$ cat src/rtl/fifo_drain_arbiter_if.sv
// Bundle of FIFO read-side ports and the tagged valid/ready output stream.
// The master modport is the arbiter's view; the slave modport is the FIFO bank / sink side.
interface fifo_drain_arbiter_if #(
    parameter int N_SRC = 4,
    parameter int DW    = 32
);
    localparam int SW = (N_SRC > 1) ? $clog2(N_SRC) : 1;

    logic [N_SRC-1:0]    src_rdy;
    logic [N_SRC-1:0]    src_rd_en;
    logic [N_SRC*DW-1:0] src_dout;
    logic [DW-1:0]       out_data;
    logic [SW-1:0]       out_src;
    logic                out_valid;
    logic                out_ready;

    modport master (
        input  src_rdy,
        input  src_dout,
        input  out_ready,
        output src_rd_en,
        output out_data,
        output out_src,
        output out_valid
    );

    modport slave (
        output src_rdy,
        output src_dout,
        output out_ready,
        input  src_rd_en,
        input  out_data,
        input  out_src,
        input  out_valid
    );
endinterface

$ cat src/rtl/fifo_drain_arbiter.sv
// Round-robin burst drain of N_SRC FIFO read ports into one tagged valid/ready stream.
// Define FIFO_ARB_FIXED_PRIO_EN to replace round-robin with lowest-index-wins arbitration.
module fifo_drain_arbiter #(
    parameter int N_SRC = 4,
    parameter int DW    = 32,
    parameter int BURST = 4
) (
    input  logic                   CLK,
    input  logic                   reset_n,
    input  logic                   enable,
    output logic                   busy,
    fifo_drain_arbiter_if.master   bus
);
    localparam int SW = (N_SRC > 1) ? $clog2(N_SRC) : 1;
    localparam int CW = $clog2(BURST + 1);

    typedef enum logic [1:0] {IDLE, POP, CAPTURE, HOLD} state_t;

    state_t        state, state_next;
    logic [SW-1:0] grant, grant_next;
    logic [SW-1:0] pick;
    logic          pick_valid;
    logic [CW-1:0] count, count_next;
    logic [DW-1:0] data_q, data_next;
    logic [SW-1:0] src_q, src_next;
    logic          valid_q, valid_next;
`ifndef FIFO_ARB_FIXED_PRIO_EN
    logic [SW-1:0] ptr, ptr_next;
`endif

    // Scan downward so the last hit is the closest ready source to the search origin.
    always_comb begin
        pick       = '0;
        pick_valid = 1'b0;
`ifdef FIFO_ARB_FIXED_PRIO_EN
        for (int i = N_SRC - 1; i >= 0; i--) begin
            if (bus.src_rdy[SW'(i)]) begin
                pick       = SW'(i);
                pick_valid = 1'b1;
            end
        end
`else
        for (int k = N_SRC - 1; k >= 0; k--) begin
            int s;
            s = int'(ptr) + k;
            if (s >= N_SRC) s = s - N_SRC;
            if (bus.src_rdy[SW'(s)]) begin
                pick       = SW'(s);
                pick_valid = 1'b1;
            end
        end
`endif
    end

    always_comb begin
        state_next = state;
        grant_next = grant;
        count_next = count;
        data_next  = data_q;
        src_next   = src_q;
        valid_next = valid_q;
`ifndef FIFO_ARB_FIXED_PRIO_EN
        ptr_next   = ptr;
`endif
        case (state)
            IDLE: begin
                if (enable && pick_valid) begin
                    grant_next = pick;
                    count_next = '0;
                    state_next = POP;
                end
            end
            POP: begin
                state_next = CAPTURE;
            end
            CAPTURE: begin
                // FIFO dout is registered, so the word popped last cycle is visible now.
                data_next  = bus.src_dout[int'(grant)*DW +: DW];
                src_next   = grant;
                valid_next = 1'b1;
                count_next = count + CW'(1);
                state_next = HOLD;
            end
            HOLD: begin
                if (valid_q && bus.out_ready) begin
                    valid_next = 1'b0;
                    if ((count < CW'(BURST)) && bus.src_rdy[grant]) begin
                        state_next = POP;
                    end else begin
`ifndef FIFO_ARB_FIXED_PRIO_EN
                        ptr_next   = (grant == SW'(N_SRC - 1)) ? '0 : grant + SW'(1);
`endif
                        state_next = IDLE;
                    end
                end
            end
            default: state_next = IDLE;
        endcase
    end

    always_ff @(posedge CLK or negedge reset_n) begin
        if (!reset_n) begin
            state   <= IDLE;
            grant   <= '0;
            count   <= '0;
            data_q  <= '0;
            src_q   <= '0;
            valid_q <= 1'b0;
`ifndef FIFO_ARB_FIXED_PRIO_EN
            ptr     <= '0;
`endif
        end else begin
            state   <= state_next;
            grant   <= grant_next;
            count   <= count_next;
            data_q  <= data_next;
            src_q   <= src_next;
            valid_q <= valid_next;
`ifndef FIFO_ARB_FIXED_PRIO_EN
            ptr     <= ptr_next;
`endif
        end
    end

    always_comb begin
        bus.src_rd_en = '0;
        if (state == POP) bus.src_rd_en[grant] = 1'b1;
    end

    assign bus.out_data  = data_q;
    assign bus.out_src   = src_q;
    assign bus.out_valid = valid_q;
    assign busy          = (state != IDLE);

endmodule

$ cat src/flat_wrapper.sv
// flat-port wrapper written by rule: the top's interface ports become plain ports
module fifo_drain_arbiter_flat 
#(
    parameter int N_SRC = 4,
    parameter int DW    = 32,
    parameter int BURST = 4
)
  (CLK, reset_n, enable, busy, bus_src_rdy, bus_src_dout, bus_out_ready, bus_src_rd_en, bus_out_data, bus_out_src, bus_out_valid);
  fifo_drain_arbiter_if #(.N_SRC(N_SRC), .DW(DW)) bus_i ();
  input  logic CLK;
  input  logic reset_n;
  input  logic enable;
  output logic busy;
  input wire logic [$bits(bus_i.src_rdy)-1:0] bus_src_rdy;
  input wire logic [$bits(bus_i.src_dout)-1:0] bus_src_dout;
  input wire logic [$bits(bus_i.out_ready)-1:0] bus_out_ready;
  output wire logic [$bits(bus_i.src_rd_en)-1:0] bus_src_rd_en;
  output wire logic [$bits(bus_i.out_data)-1:0] bus_out_data;
  output wire logic [$bits(bus_i.out_src)-1:0] bus_out_src;
  output wire logic [$bits(bus_i.out_valid)-1:0] bus_out_valid;
  assign bus_i.src_rdy = bus_src_rdy;
  assign bus_i.src_dout = bus_src_dout;
  assign bus_i.out_ready = bus_out_ready;
  assign bus_src_rd_en = bus_i.src_rd_en;
  assign bus_out_data = bus_i.out_data;
  assign bus_out_src = bus_i.out_src;
  assign bus_out_valid = bus_i.out_valid;
  fifo_drain_arbiter #(.N_SRC(N_SRC), .DW(DW), .BURST(BURST)) u_core (.CLK(CLK), .reset_n(reset_n), .enable(enable), .busy(busy), .bus(bus_i));
endmodule
$ cat config.mk
export PLATFORM = ihp-sg13g2
export DESIGN_NAME = fifo_drain_arbiter_flat
export DESIGN_NICKNAME = d
export VERILOG_FILES = /design/src/rtl/fifo_drain_arbiter_if.sv /design/src/rtl/fifo_drain_arbiter.sv /design/src/flat_wrapper.sv
export SDC_FILE = /design/constraint.sdc
export NUM_CORES = 1
export LEC_CHECK = 0
export ABC_AREA = 1
export BUFFER_PORTS_ARGS = -buffer_cell sg13g2_buf_1
export CAP_MARGIN = 20
export CORE_ASPECT_RATIO = 1.5
export CORE_UTILIZATION = 46
export DETAILED_ROUTE_END_ITERATION = 6
export GPL_ROUTABILITY_DRIVEN = 0
export GPL_TIMING_DRIVEN = 0
export PLACE_DENSITY = 0.92
export SETUP_SLACK_MARGIN = 0.3
export SLEW_MARGIN = 40
export SYNTH_ARGS = -nofsm -noshare
export SYNTH_HDL_FRONTEND = slang
export SYNTH_SLANG_ARGS = --single-unit
$ cat constraint.sdc
create_clock -name CLK -period 1.25 [get_ports CLK]
set_clock_uncertainty 0.1 [all_clocks]
set_input_delay 0.0625 -clock CLK [delete_from_list [all_inputs] [get_ports CLK]]
set_output_delay 0.0625 -clock CLK [all_outputs]
set_load 0.02 [all_outputs]
==> results.toml, run 1 <==
[global_route]
antenna_found_initial = 0
grt_max_degree = 9

[place]
numPortBuffers = 175
hpwl_mm = 13.7

[floorplan]
die_h_um = 159
io_pins = 176
rows = 32
die_w_um = 117
initial_utilization_pct = 47.3

[clock_network]
htreeDepth = 3
cts-buffers-inserted = 9
clockRootBuffer = "buf_4"
clockBufferDepth = 2
cts_sinks = 44

[synthesis]
synth_seq_cells = 44
synth_cell_types = 26
ys.flop_type = "dfrbpq_1"
synthCells = 315
synth_warnings = 1
ys_seq_area_share_pct = 46.0
synth.avg_cell_area_sq_um = 14.9
syn_area_sq_um = 4690
synth.net_count = 451

[timing]
worst_endpoint_kind = "output port"
crit_endpoint = "bus_src_rd_en[1]"

[status]
status = "stopped before the end"
failing_step = "global routing (5_1_grt)"
firstError = "[ERROR DPL-0033] detailed placement checks failed during check placement."
==> through the flow <==
stage / hold WS, ps / instance area (sq um) / std cells / util, % / setup WS, ps
after floorplan: 59.5 / 4690 / 315 / - / 302
after global placement: 172 / 5960 / 490 / 60.1 / -225
after detailed placement: 186 / 6160 / 517 / 62.0 / -236
after CTS: 2.83 / 8840 / 655 / 89.0 / 91.3
==> cells in the mapped netlist, types with 5 or more instances <==
master | number | share of area, %
inv_1 | 38 | 4.4
inv_2 | 5 | 0.77
a21oi_1 | 40 | 7.7
a21o_1 | 5 | 1.4
a22oi_1 | 39 | 9.0
a221oi_1 | 28 | 8.7
nor2b_1 | 30 | 5.8
o21ai_1 | 7 | 1.4
dfrbpq_1 | 44 | 46
buf_2 | 7 | 1.4
buf_1 | 8 | 1.2
nor2_1 | 7 | 1.1
nand2_1 | 33 | 5.1
==> cells by family after synthesis <==
family	share of synthesized area, %
AO/OA/AOI/OAI	28.1
XOR/XNOR	0.619
AND/OR/NAND/NOR	15.6
flip-flops	46.0
buffers and inverters	9.75
==> timing repair <==
| item | 4_1_cts |
|---|---|
| hold buffers | 99 |
| pin swaps | 15 |
| endpoints found under the setup margin | 44 |
| gates resized for setup | 117 |
| setup buffers | 26 |
| endpoints found under the hold margin | 29 |
==> inputs of run 2 (changes only) <==
Settings changed: CORE_ASPECT_RATIO 1.5 to not set, CORE_UTILIZATION 46 to 40, PLACE_DENSITY 0.92 to not set, PLACE_DENSITY_LB_ADDON set to 0.15, SETUP_SLACK_MARGIN 0.3 to not set.
==> run 2 against run 1 <==
  * The run now ends clean
  * Synthesized area stayed put
  * Synthesized cell count unchanged
==> results.toml, run 2 <==
[route]
num_vias = 3822
first_iter_violations = 309
firstDrtPassIters = 5
antenna_left = 0
viasPerCell = 5.99
wire_per_inst_um = 30.6
drc = 0
drt_wl_total_mm = 19.5

[clock_network]
clockRootBuffer = "buf_4"
cts_tree = "done"
insertion_delay_ps = 230
cts_sinks = 44
cts-buffers-inserted = 9
htreeDepth = 3
cts.clk_slew.worst_paths_ps = 50
clockBufferDepth = 2

[global_route]
grt_first_pass_wirelength_mm = 28.6
grt-ovfl-total = 0
grt_max_degree = 9
grt.total_usage_pct = 13.0
grt_pass1_vias = 3833
antenna_found_initial = 0

[timing]
finalSetupViolCount = 0
rsz0062_at_grt = "yes"
clock.fmax_mhz = 812
fin_ws_ps = 17.8
slew_headroom_pct = 89.6
fin_crit_ps = 1230
tns_ps = 0
finalHoldViolCount = 0
slew_violations = 0
period_share_pct = 98.6
drv_fanout = 0
tightest_slew_ps = 261

[synthesis]
netlist_top_cells_count = "44 x dfrbpq_1, 40 x a21oi_1, 39 x a22oi_1, 38 x inv_1, 33 x nand2_1"
synth.net_count = 451
synth_top_area_share_pct = 46.0
synthCells = 315
yosys-top-cells-area = "dfrbpq_1 46%, a22oi_1 9.0%, a221oi_1 8.7%, a21oi_1 7.7%, nor2b_1 5.8%"
yosysMostFrequentCell = "dfrbpq_1"
synth_warnings = 1
synth_cell_types = 26
synth_area_leader_cell = "dfrbpq_1"
syn_area_sq_um = 4690
ys.flop_type = "dfrbpq_1"
synth_seq_cells = 44
ys_seq_area_share_pct = 46.0
synth.avg_cell_area_sq_um = 14.9

[worst_setup_path]
cp.required_ps = 1090
critPathLaunchType = "register"
crit_fanout = 8
critPathArrivalTime_ps = 1070
critPathKind = "reg -> out"
cp-end-kind = "output pin"

[flow_run]
cap_viol_max_count = 0

[floorplan]
die_h_um = 143
core_sq_um = 11400
die_w_um = 143
rows = 28
initial_utilization_pct = 41.0
die_area_sq_um = 20500
n_tap_cell = 0
io_pins = 176

[pwr]
powerDensity_nw_per_um2 = 924
ir_drop_mv = 20.9
p_leak_nw = 278

[place]
place_inst = 518
pre_cts_slack_ps = -205
hpwl_mm = 13.1
numPortBuffers = 175

[layout]
diodes = 0
layout_commonest_cell = "buf_1"
largest_register_ffs = 32
num-nets-final = 772
fin_cells = 638
layout_common_cells = "193 x buf_1, 101 x dlygate4sd3_1, 42 x inv_1"
drive_gt1_share_pct = 9.72
area_growth_syn_to_layout_pct = 74.6

[hold_path]
hold_class = "in -> reg"

[status]
status = "finished clean"
==> run 2: report_power, final <==
group	internal [mW]	switching, mW
sequential	2.89	0.274
combinational	1.62	2.18
clock	0.275	0.328
==> run 2: final cells by class <==
cell class | instances | area [sq um]
multi-input cells | 207 | 2090
clock inverters | 4 | 21.8
repair buffers | 310 | 3300
clock buffers | 9 | 131
flip-flops and latches | 44 | 2160
plain buffers | 20 | 238
inverters | 44 | 254
fillers | 528 | 3240
==> run 2: kinds of logic (layout without fill, tap and decap cells) <==
logic type	after synthesis	count (layout)	share of synthesized area [%]
compound gates	119	119	28.1
xor+xnor	2	2	0.619
buf+inv	64	387	9.75
flops	44	44	46.0
simple gates	86	86	15.6
==> run 2: metrics by stage <==
step	utilization, %	hold slack, ps	area, sq um	total power [mW]
global route	71.7	3.47	8190	8.02
global placement	52.2	174	5960	6.12
detailed placement	53.9	183	6170	6.36
CTS	70.4	2.75	8050	7.28
finish	71.7	2.15	8190	7.57
floorplan	-	59.5	4690	5.14
==> run 2: layer usage <==
layer	wire [um]	up-vias	GRT usage, %
Metal4	1810	4	1.79
Metal1	-	1808	-
Metal5	24	-	0
Metal3	7860	241	18.3
Metal2	9830	1769	34.0
==> run 2: final timing paths <==
path	depth (start not counted)	slack (ps)	endpoint	from
worst max-delay path	6	20	bus_src_rd_en[1]	u_core.grant[0]$_DFFE_PN0P_
worst min-delay path	4	2	u_core.bus.out_data[2]$_DFFE_PN0P_	bus_src_dout[98]
worst max register to register	6	40	u_core.bus.out_data[30]$_DFFE_PN0P_	u_core.grant[0]$_DFFE_PN0P_
worst min register to register	1	200	u_core.count[2]$_DFFE_PN0P_	u_core.count[2]$_DFFE_PN0P_
max in group asynchronous	4	410	u_core.count[0]$_DFFE_PN0P_	reset_n
min in group asynchronous	2	60	u_core.ptr[1]$_DFFE_PN0P_	reset_n
==> run 2: what timing repair did <==
item | CTS | global route
cloned | 0 | 0
setup buffers | 5 | 1
gates resized for setup | 25 | 20
setup endpoints to repair | 33 | 32
hold endpoints to repair | 30 | 1
hold buffers | 100 | 1
pin swaps | 3 | 2
==> run 2: critical path, stage by stage (launching register included) <==
cell      delay, ps
dfrbpq_2        240
inv_2            50
nor2_2           90
buf_2           120
buf_8           100
nor2b_2         110
buf_2           120
(Power assumes the default switching activity.)
==> inputs of run 3 (changes only) <==
Settings changed: GPL_ROUTABILITY_DRIVEN 0 to not set, MAX_ROUTING_LAYER set to Metal4.
==> run 3 against run 2 <==
  * Worst setup slack improved by 5.6 ps
  * Non-clock buffer count did not move
  * The run now ends with hold timing unresolved
  * Sequential power about the same
  * Total power down 0.32%
  * Via count decreased by 1.1%
  * Critical endpoint unchanged
  * Routed wire length decreased by 0.54%
  * Highest routed layer is now Metal4
==> results.toml, run 3 (same netlist as run 2, synthesis figures left out) <==
[status]
status = "finished, violations left"
violations = "hold timing"

[clock_network]
clockBufferDepth = 2
cts-buffers-inserted = 9
insertion_delay_ps = 230
clockRootBuffer = "buf_4"
cts_sinks = 44
cts_tree = "done"
cts.clk_slew.worst_paths_ps = 50
htreeDepth = 3

[layout]
fin_cells = 638
layout_commonest_cell = "buf_1"
layout_common_cells = "192 x buf_1, 101 x dlygate4sd3_1, 42 x inv_1"
largest_register_ffs = 32
diodes = 0
num-nets-final = 772
drive_gt1_share_pct = 9.87
ff_latch_area_sq_um = 2160
fillers = 527
area_growth_syn_to_layout_pct = 74.6
multi_input_area_sq_um = 2090

[timing]
slew_violations = 0
period_share_pct = 98.1
rsz0062_at_grt = "yes"
slew_headroom_pct = 89.7
fin_crit_ps = 1230
clock.fmax_mhz = 815
drv_fanout = 0
tns_ps = 0
tightest_slew_ps = 258
fin_ws_ps = 23.4
finalHoldViolCount = 1
finalSetupViolCount = 0
whs_ps = -0.0540

[global_route]
antenna_found_initial = 0
grt_pass1_vias = 3865
grt-ovfl-total = 0
grt_first_pass_wirelength_mm = 28.6
grt.total_usage_pct = 18.1
grt_max_degree = 9

[pwr]
power_mw = 7.55
powerDensity_nw_per_um2 = 921
p_leak_nw = 278
ir_drop_mv = 20.8

[hold_path]
min_from = "bus_src_dout[98]"
hold_class = "in -> reg"

[route]
first_iter_violations = 326
antenna_left = 0
drc = 0
viasPerCell = 5.93
wire_per_inst_um = 30.4
firstDrtPassIters = 5
drt_wl_total_mm = 19.4
num_vias = 3781

[floorplan]
initial_utilization_pct = 41.0
die_area_sq_um = 20500
core_sq_um = 11400
n_tap_cell = 0
io_pins = 176
rows = 28
die_h_um = 143
die_w_um = 143

[place]
hpwl_mm = 13.1
place.gp.congestion = 0.749
pre_cts_slack_ps = -205
place_inst = 518
numPortBuffers = 175

[worst_setup_path]
slowest_stage = "dfrbpq_2"
critPathLaunchType = "register"
worst_path_largest_cell_delay_ps = 240
cp_cell_sequence = "inv_2, nor2_2, buf_2, buf_8, nor2b_2, buf_2"
crit_fanout = 8
cp.required_ps = 1090
cpMostUsedCell = "buf_2"
critPathKind = "reg -> out"
r2r-start = "u_core.grant[0]$_DFFE_PN0P_"
r2r_setup_slack_ps = 60
cp-end-kind = "output pin"
critPathArrivalTime_ps = 1060
cp-startpoint = "u_core.grant[0]$_DFFE_PN0P_"

[flow_run]
cap_viol_max_count = 0
## run 3: area by class of cell
class | instances | area share (%)
multi-input cells | 207 | 25.5
flip-flops and latches | 44 | 26.4
clock inverters | 4 | 0.266
plain buffers | 20 | 2.90
clock buffers | 9 | 1.59
repair buffers | 310 | 40.3
inverters | 44 | 3.10
## run 3: worst paths after layout
check                                                           to  cells after the start
worst max-delay path                              bus_src_rd_en[1]                      6
worst min-delay path            u_core.bus.out_data[2]$_DFFE_PN0P_                      4
worst max register to register  u_core.bus.out_data[3]$_DFFE_PN0P_                      7
worst min register to register         u_core.count[2]$_DFFE_PN0P_                      1
max in group asynchronous              u_core.count[0]$_DFFE_PN0P_                      4
min in group asynchronous                u_core.ptr[1]$_DFFE_PN0P_                      2
## run 3: metrics by stage
| step | util [%] | hold slack [ps] | instance area, sq um |
|---|---|---|---|
| 3_3_place_gp | 52.2 | 174 | 5960 |
| 3_5_place_dp | 53.9 | 183 | 6170 |
| 5_1_grt | 71.7 | 3.56 | 8190 |
| 6_report | 71.7 | -0.0540 | 8190 |
| 4_1_cts | 70.4 | 2.75 | 8050 |
| 2_1_floorplan | - | 59.5 | 4690 |
## run 3: worst max-delay path, delay by kind of cell, from the launching register on
kind	cells	cell delay, ps
buf+inv	4	380
simple gates	2	200
flops	1	240
## run 3: repair_timing
action	4_1_cts	5_1_grt
setup buffers	5	1
cloned	0	0
setup endpoints to repair	33	32
pin swaps	3	2
hold endpoints to repair	30	1
hold buffers	100	1
resized for setup	25	21
## run 3: power by group
group	total, mW	internal (mW)	switching, mW
registers	3.16	2.89	0.274
clock network	0.602	0.274	0.327
logic	3.78	1.63	2.16
total	7.55	4.79	2.76
## run 3: per-layer routing
| layer | up-vias | track usage, % | routed length, um |
|---|---|---|---|
| Metal5 | - | - | 0 |
| Metal2 | 1761 | 33.8 | 9730 |
| Metal3 | 218 | 18.4 | 7970 |
| Metal4 | 0 | 1.79 | 1730 |
| Metal1 | 1802 | - | - |
==> inputs of run 4 (changes only) <==
Settings changed: CORE_MARGIN set to 18, RECOVER_POWER set to 25.
==> run 4 against run 3 <==
  * The flow now finishes without violations
  * Largest power group unchanged
  * Global-route usage fell by 0.15 points
  * Via count rose by 2.3%
  * Final cell count fell by 0.16%
  * Critical endpoint is now u_core.bus.out_data[20]$_DFFE_PN0P_
  * Sequential power barely moved
  * Flip-flop and latch count did not move
  * Sequential share of layout area rose by 0.43 points
==> results.toml, run 4 (same netlist as run 2, synthesis figures left out) <==
[layout]
num-nets-final = 771
multi_input_area_sq_um = 2080
ff_latch_area_sq_um = 2160
largest_register_ffs = 32
post-route-util_pct = 70.5
layout_common_cells = "196 x buf_1, 98 x dlygate4sd3_1, 42 x inv_1"
diodes = 0
drive_gt1_share_pct = 9.42
fin_cells = 637
layout_commonest_cell = "buf_1"
fin_area_sq_um = 8060
area_growth_syn_to_layout_pct = 71.8
fillers = 532

[worst_setup_path]
critPathKind = "reg -> reg"
worst-path-buf-inv = 3
cp.required_ps = 1260
critPathLaunchType = "register"
worst_path_largest_cell_delay_ps = 220
crit_fanout = 8
cpMostUsedCell = "buf_2"
crit_family = "buffers and inverters"
cp_cell_sequence = "buf_1, nor2_2, buf_2, buf_2, a22oi_1, a21oi_1, a21o_1"
cp-end-kind = "register"
critPathArrivalTime_ps = 1190
slowest_stage = "dfrbpq_2"

[route]
wl_metal2_mm = 9.57
dr_wl_metal4_mm = 2.29
antenna_left = 0
drc = 0
viasPerCell = 6.07
firstDrtPassIters = 5
first_iter_violations = 416
wire_per_inst_um = 31.3
num_vias = 3869
drt_wl_total_mm = 19.9
wl_metal3_mm = 8.05

[global_route]
grt_max_degree = 9
antenna_found_initial = 0
grt_first_pass_wirelength_mm = 29.3
grt.total_usage_pct = 17.9
grt_pass1_vias = 3966
grt-ovfl-total = 0

[floorplan]
rows = 28
die_h_um = 144
n_tap_cell = 0
core_sq_um = 11400
die_area_sq_um = 20800
initial_utilization_pct = 41.0
die_w_um = 144
io_pins = 176

[clock_network]
insertion_delay_ps = 230
cts_sinks = 44
clockRootBuffer = "buf_4"
cts.clk_slew.worst_paths_ps = 50
cts-buffers-inserted = 9
clockBufferDepth = 2
cts_tree = "done"
htreeDepth = 3

[timing]
finalHoldViolCount = 0
drv_fanout = 0
fin_crit_ps = 1180
tns_ps = 0
slew_violations = 0
finalSetupViolCount = 0
slew_headroom_pct = 90.0
clock.fmax_mhz = 847
period_share_pct = 94.4
fin_ws_ps = 69.9
whs_ps = 9.96
tightest_slew_ps = 252

[place]
place.gp.congestion = 0.756
place_inst = 517
pre_cts_slack_ps = -185
dpl_cell_area_sq_um = 6160
numPortBuffers = 175
hpwl_mm = 13.3

[pwr]
powerDensity_nw_per_um2 = 923
switchingPower_mw = 2.77
p_leak_nw = 281
seqPwrFrac_pct = 42.5
intPower_mw = 4.67
ir_drop_mv = 19.2
power_mw = 7.44
sw_frac_of_total_pct = 37.2
comb_power_share_pct = 49.4
p_clk_share_pct = 8.1

[flow_run]
cap_viol_max_count = 0

[status]
status = "finished clean"

[hold_path]
hold_class = "in -> reg"
run 4: what timing repair did:
item | CTS | global route
gates resized for setup | 18 | 16
setup buffers | 4 | 5
setup endpoints to repair | 33 | 35
pin swaps | 4 | 2
hold buffers | 97 | 1
endpoints found under the hold margin | 28 | 1
run 4: path summary, 6_finish.rpt:
check / startpoint / endpoint / slack (ps) / cells past startpoint
worst max register to register: u_core.grant[0]$_DFFE_PN0P_ / u_core.bus.out_data[20]$_DFFE_PN0P_ / 70 / 7
max in group asynchronous: reset_n / u_core.bus.out_data[11]$_DFFE_PN0P_ / 530 / 3
worst max-delay path: u_core.grant[0]$_DFFE_PN0P_ / u_core.bus.out_data[20]$_DFFE_PN0P_ / 70 / 7
worst min register to register: u_core.count[1]$_DFFE_PN0P_ / u_core.count[1]$_DFFE_PN0P_ / 200 / 2
min in group asynchronous: reset_n / u_core.ptr[1]$_DFFE_PN0P_ / 90 / 2
worst min-delay path: bus_src_dout[115] / u_core.bus.out_data[19]$_DFFE_PN0P_ / 10 / 4
run 4: power by group through the flow:
stage / sequential, mW / clock [mW] / combinational (mW)
final: 3.16 / 0.606 / 3.68
after global routing: 3.21 / 0.679 / 4.03
after CTS: 3.15 / 0.610 / 3.52
after detailed placement: 3.16 / 0 / 3.23
after global placement: 3.14 / 0 / 2.99
after floorplan: 3.43 / 0 / 1.71
run 4: area by class of cell:
cell class,count,area share [%]
plain buffers,20,2.66
inverters,44,3.15
multi-input cells,207,25.8
clock buffers,9,1.62
repair buffers,309,39.6
clock inverters,4,0.270
flip-flops and latches,44,26.8
run 4: per-layer routing:
| metal | vias to the layer above | GRT usage, % | part of all wire [%] |
|---|---|---|---|
| Metal5 | - | - | 0 |
| Metal4 | 0 | 2.40 | 11 |
| Metal3 | 278 | 17.8 | 40 |
| Metal2 | 1795 | 33.6 | 48 |
| Metal1 | 1796 | - | - |
run 4: tightest hold or removal path: stages:
cell	delay (ps)
buf_1	50
nor2b_1	70
a221oi_1	60
a22oi_1	60
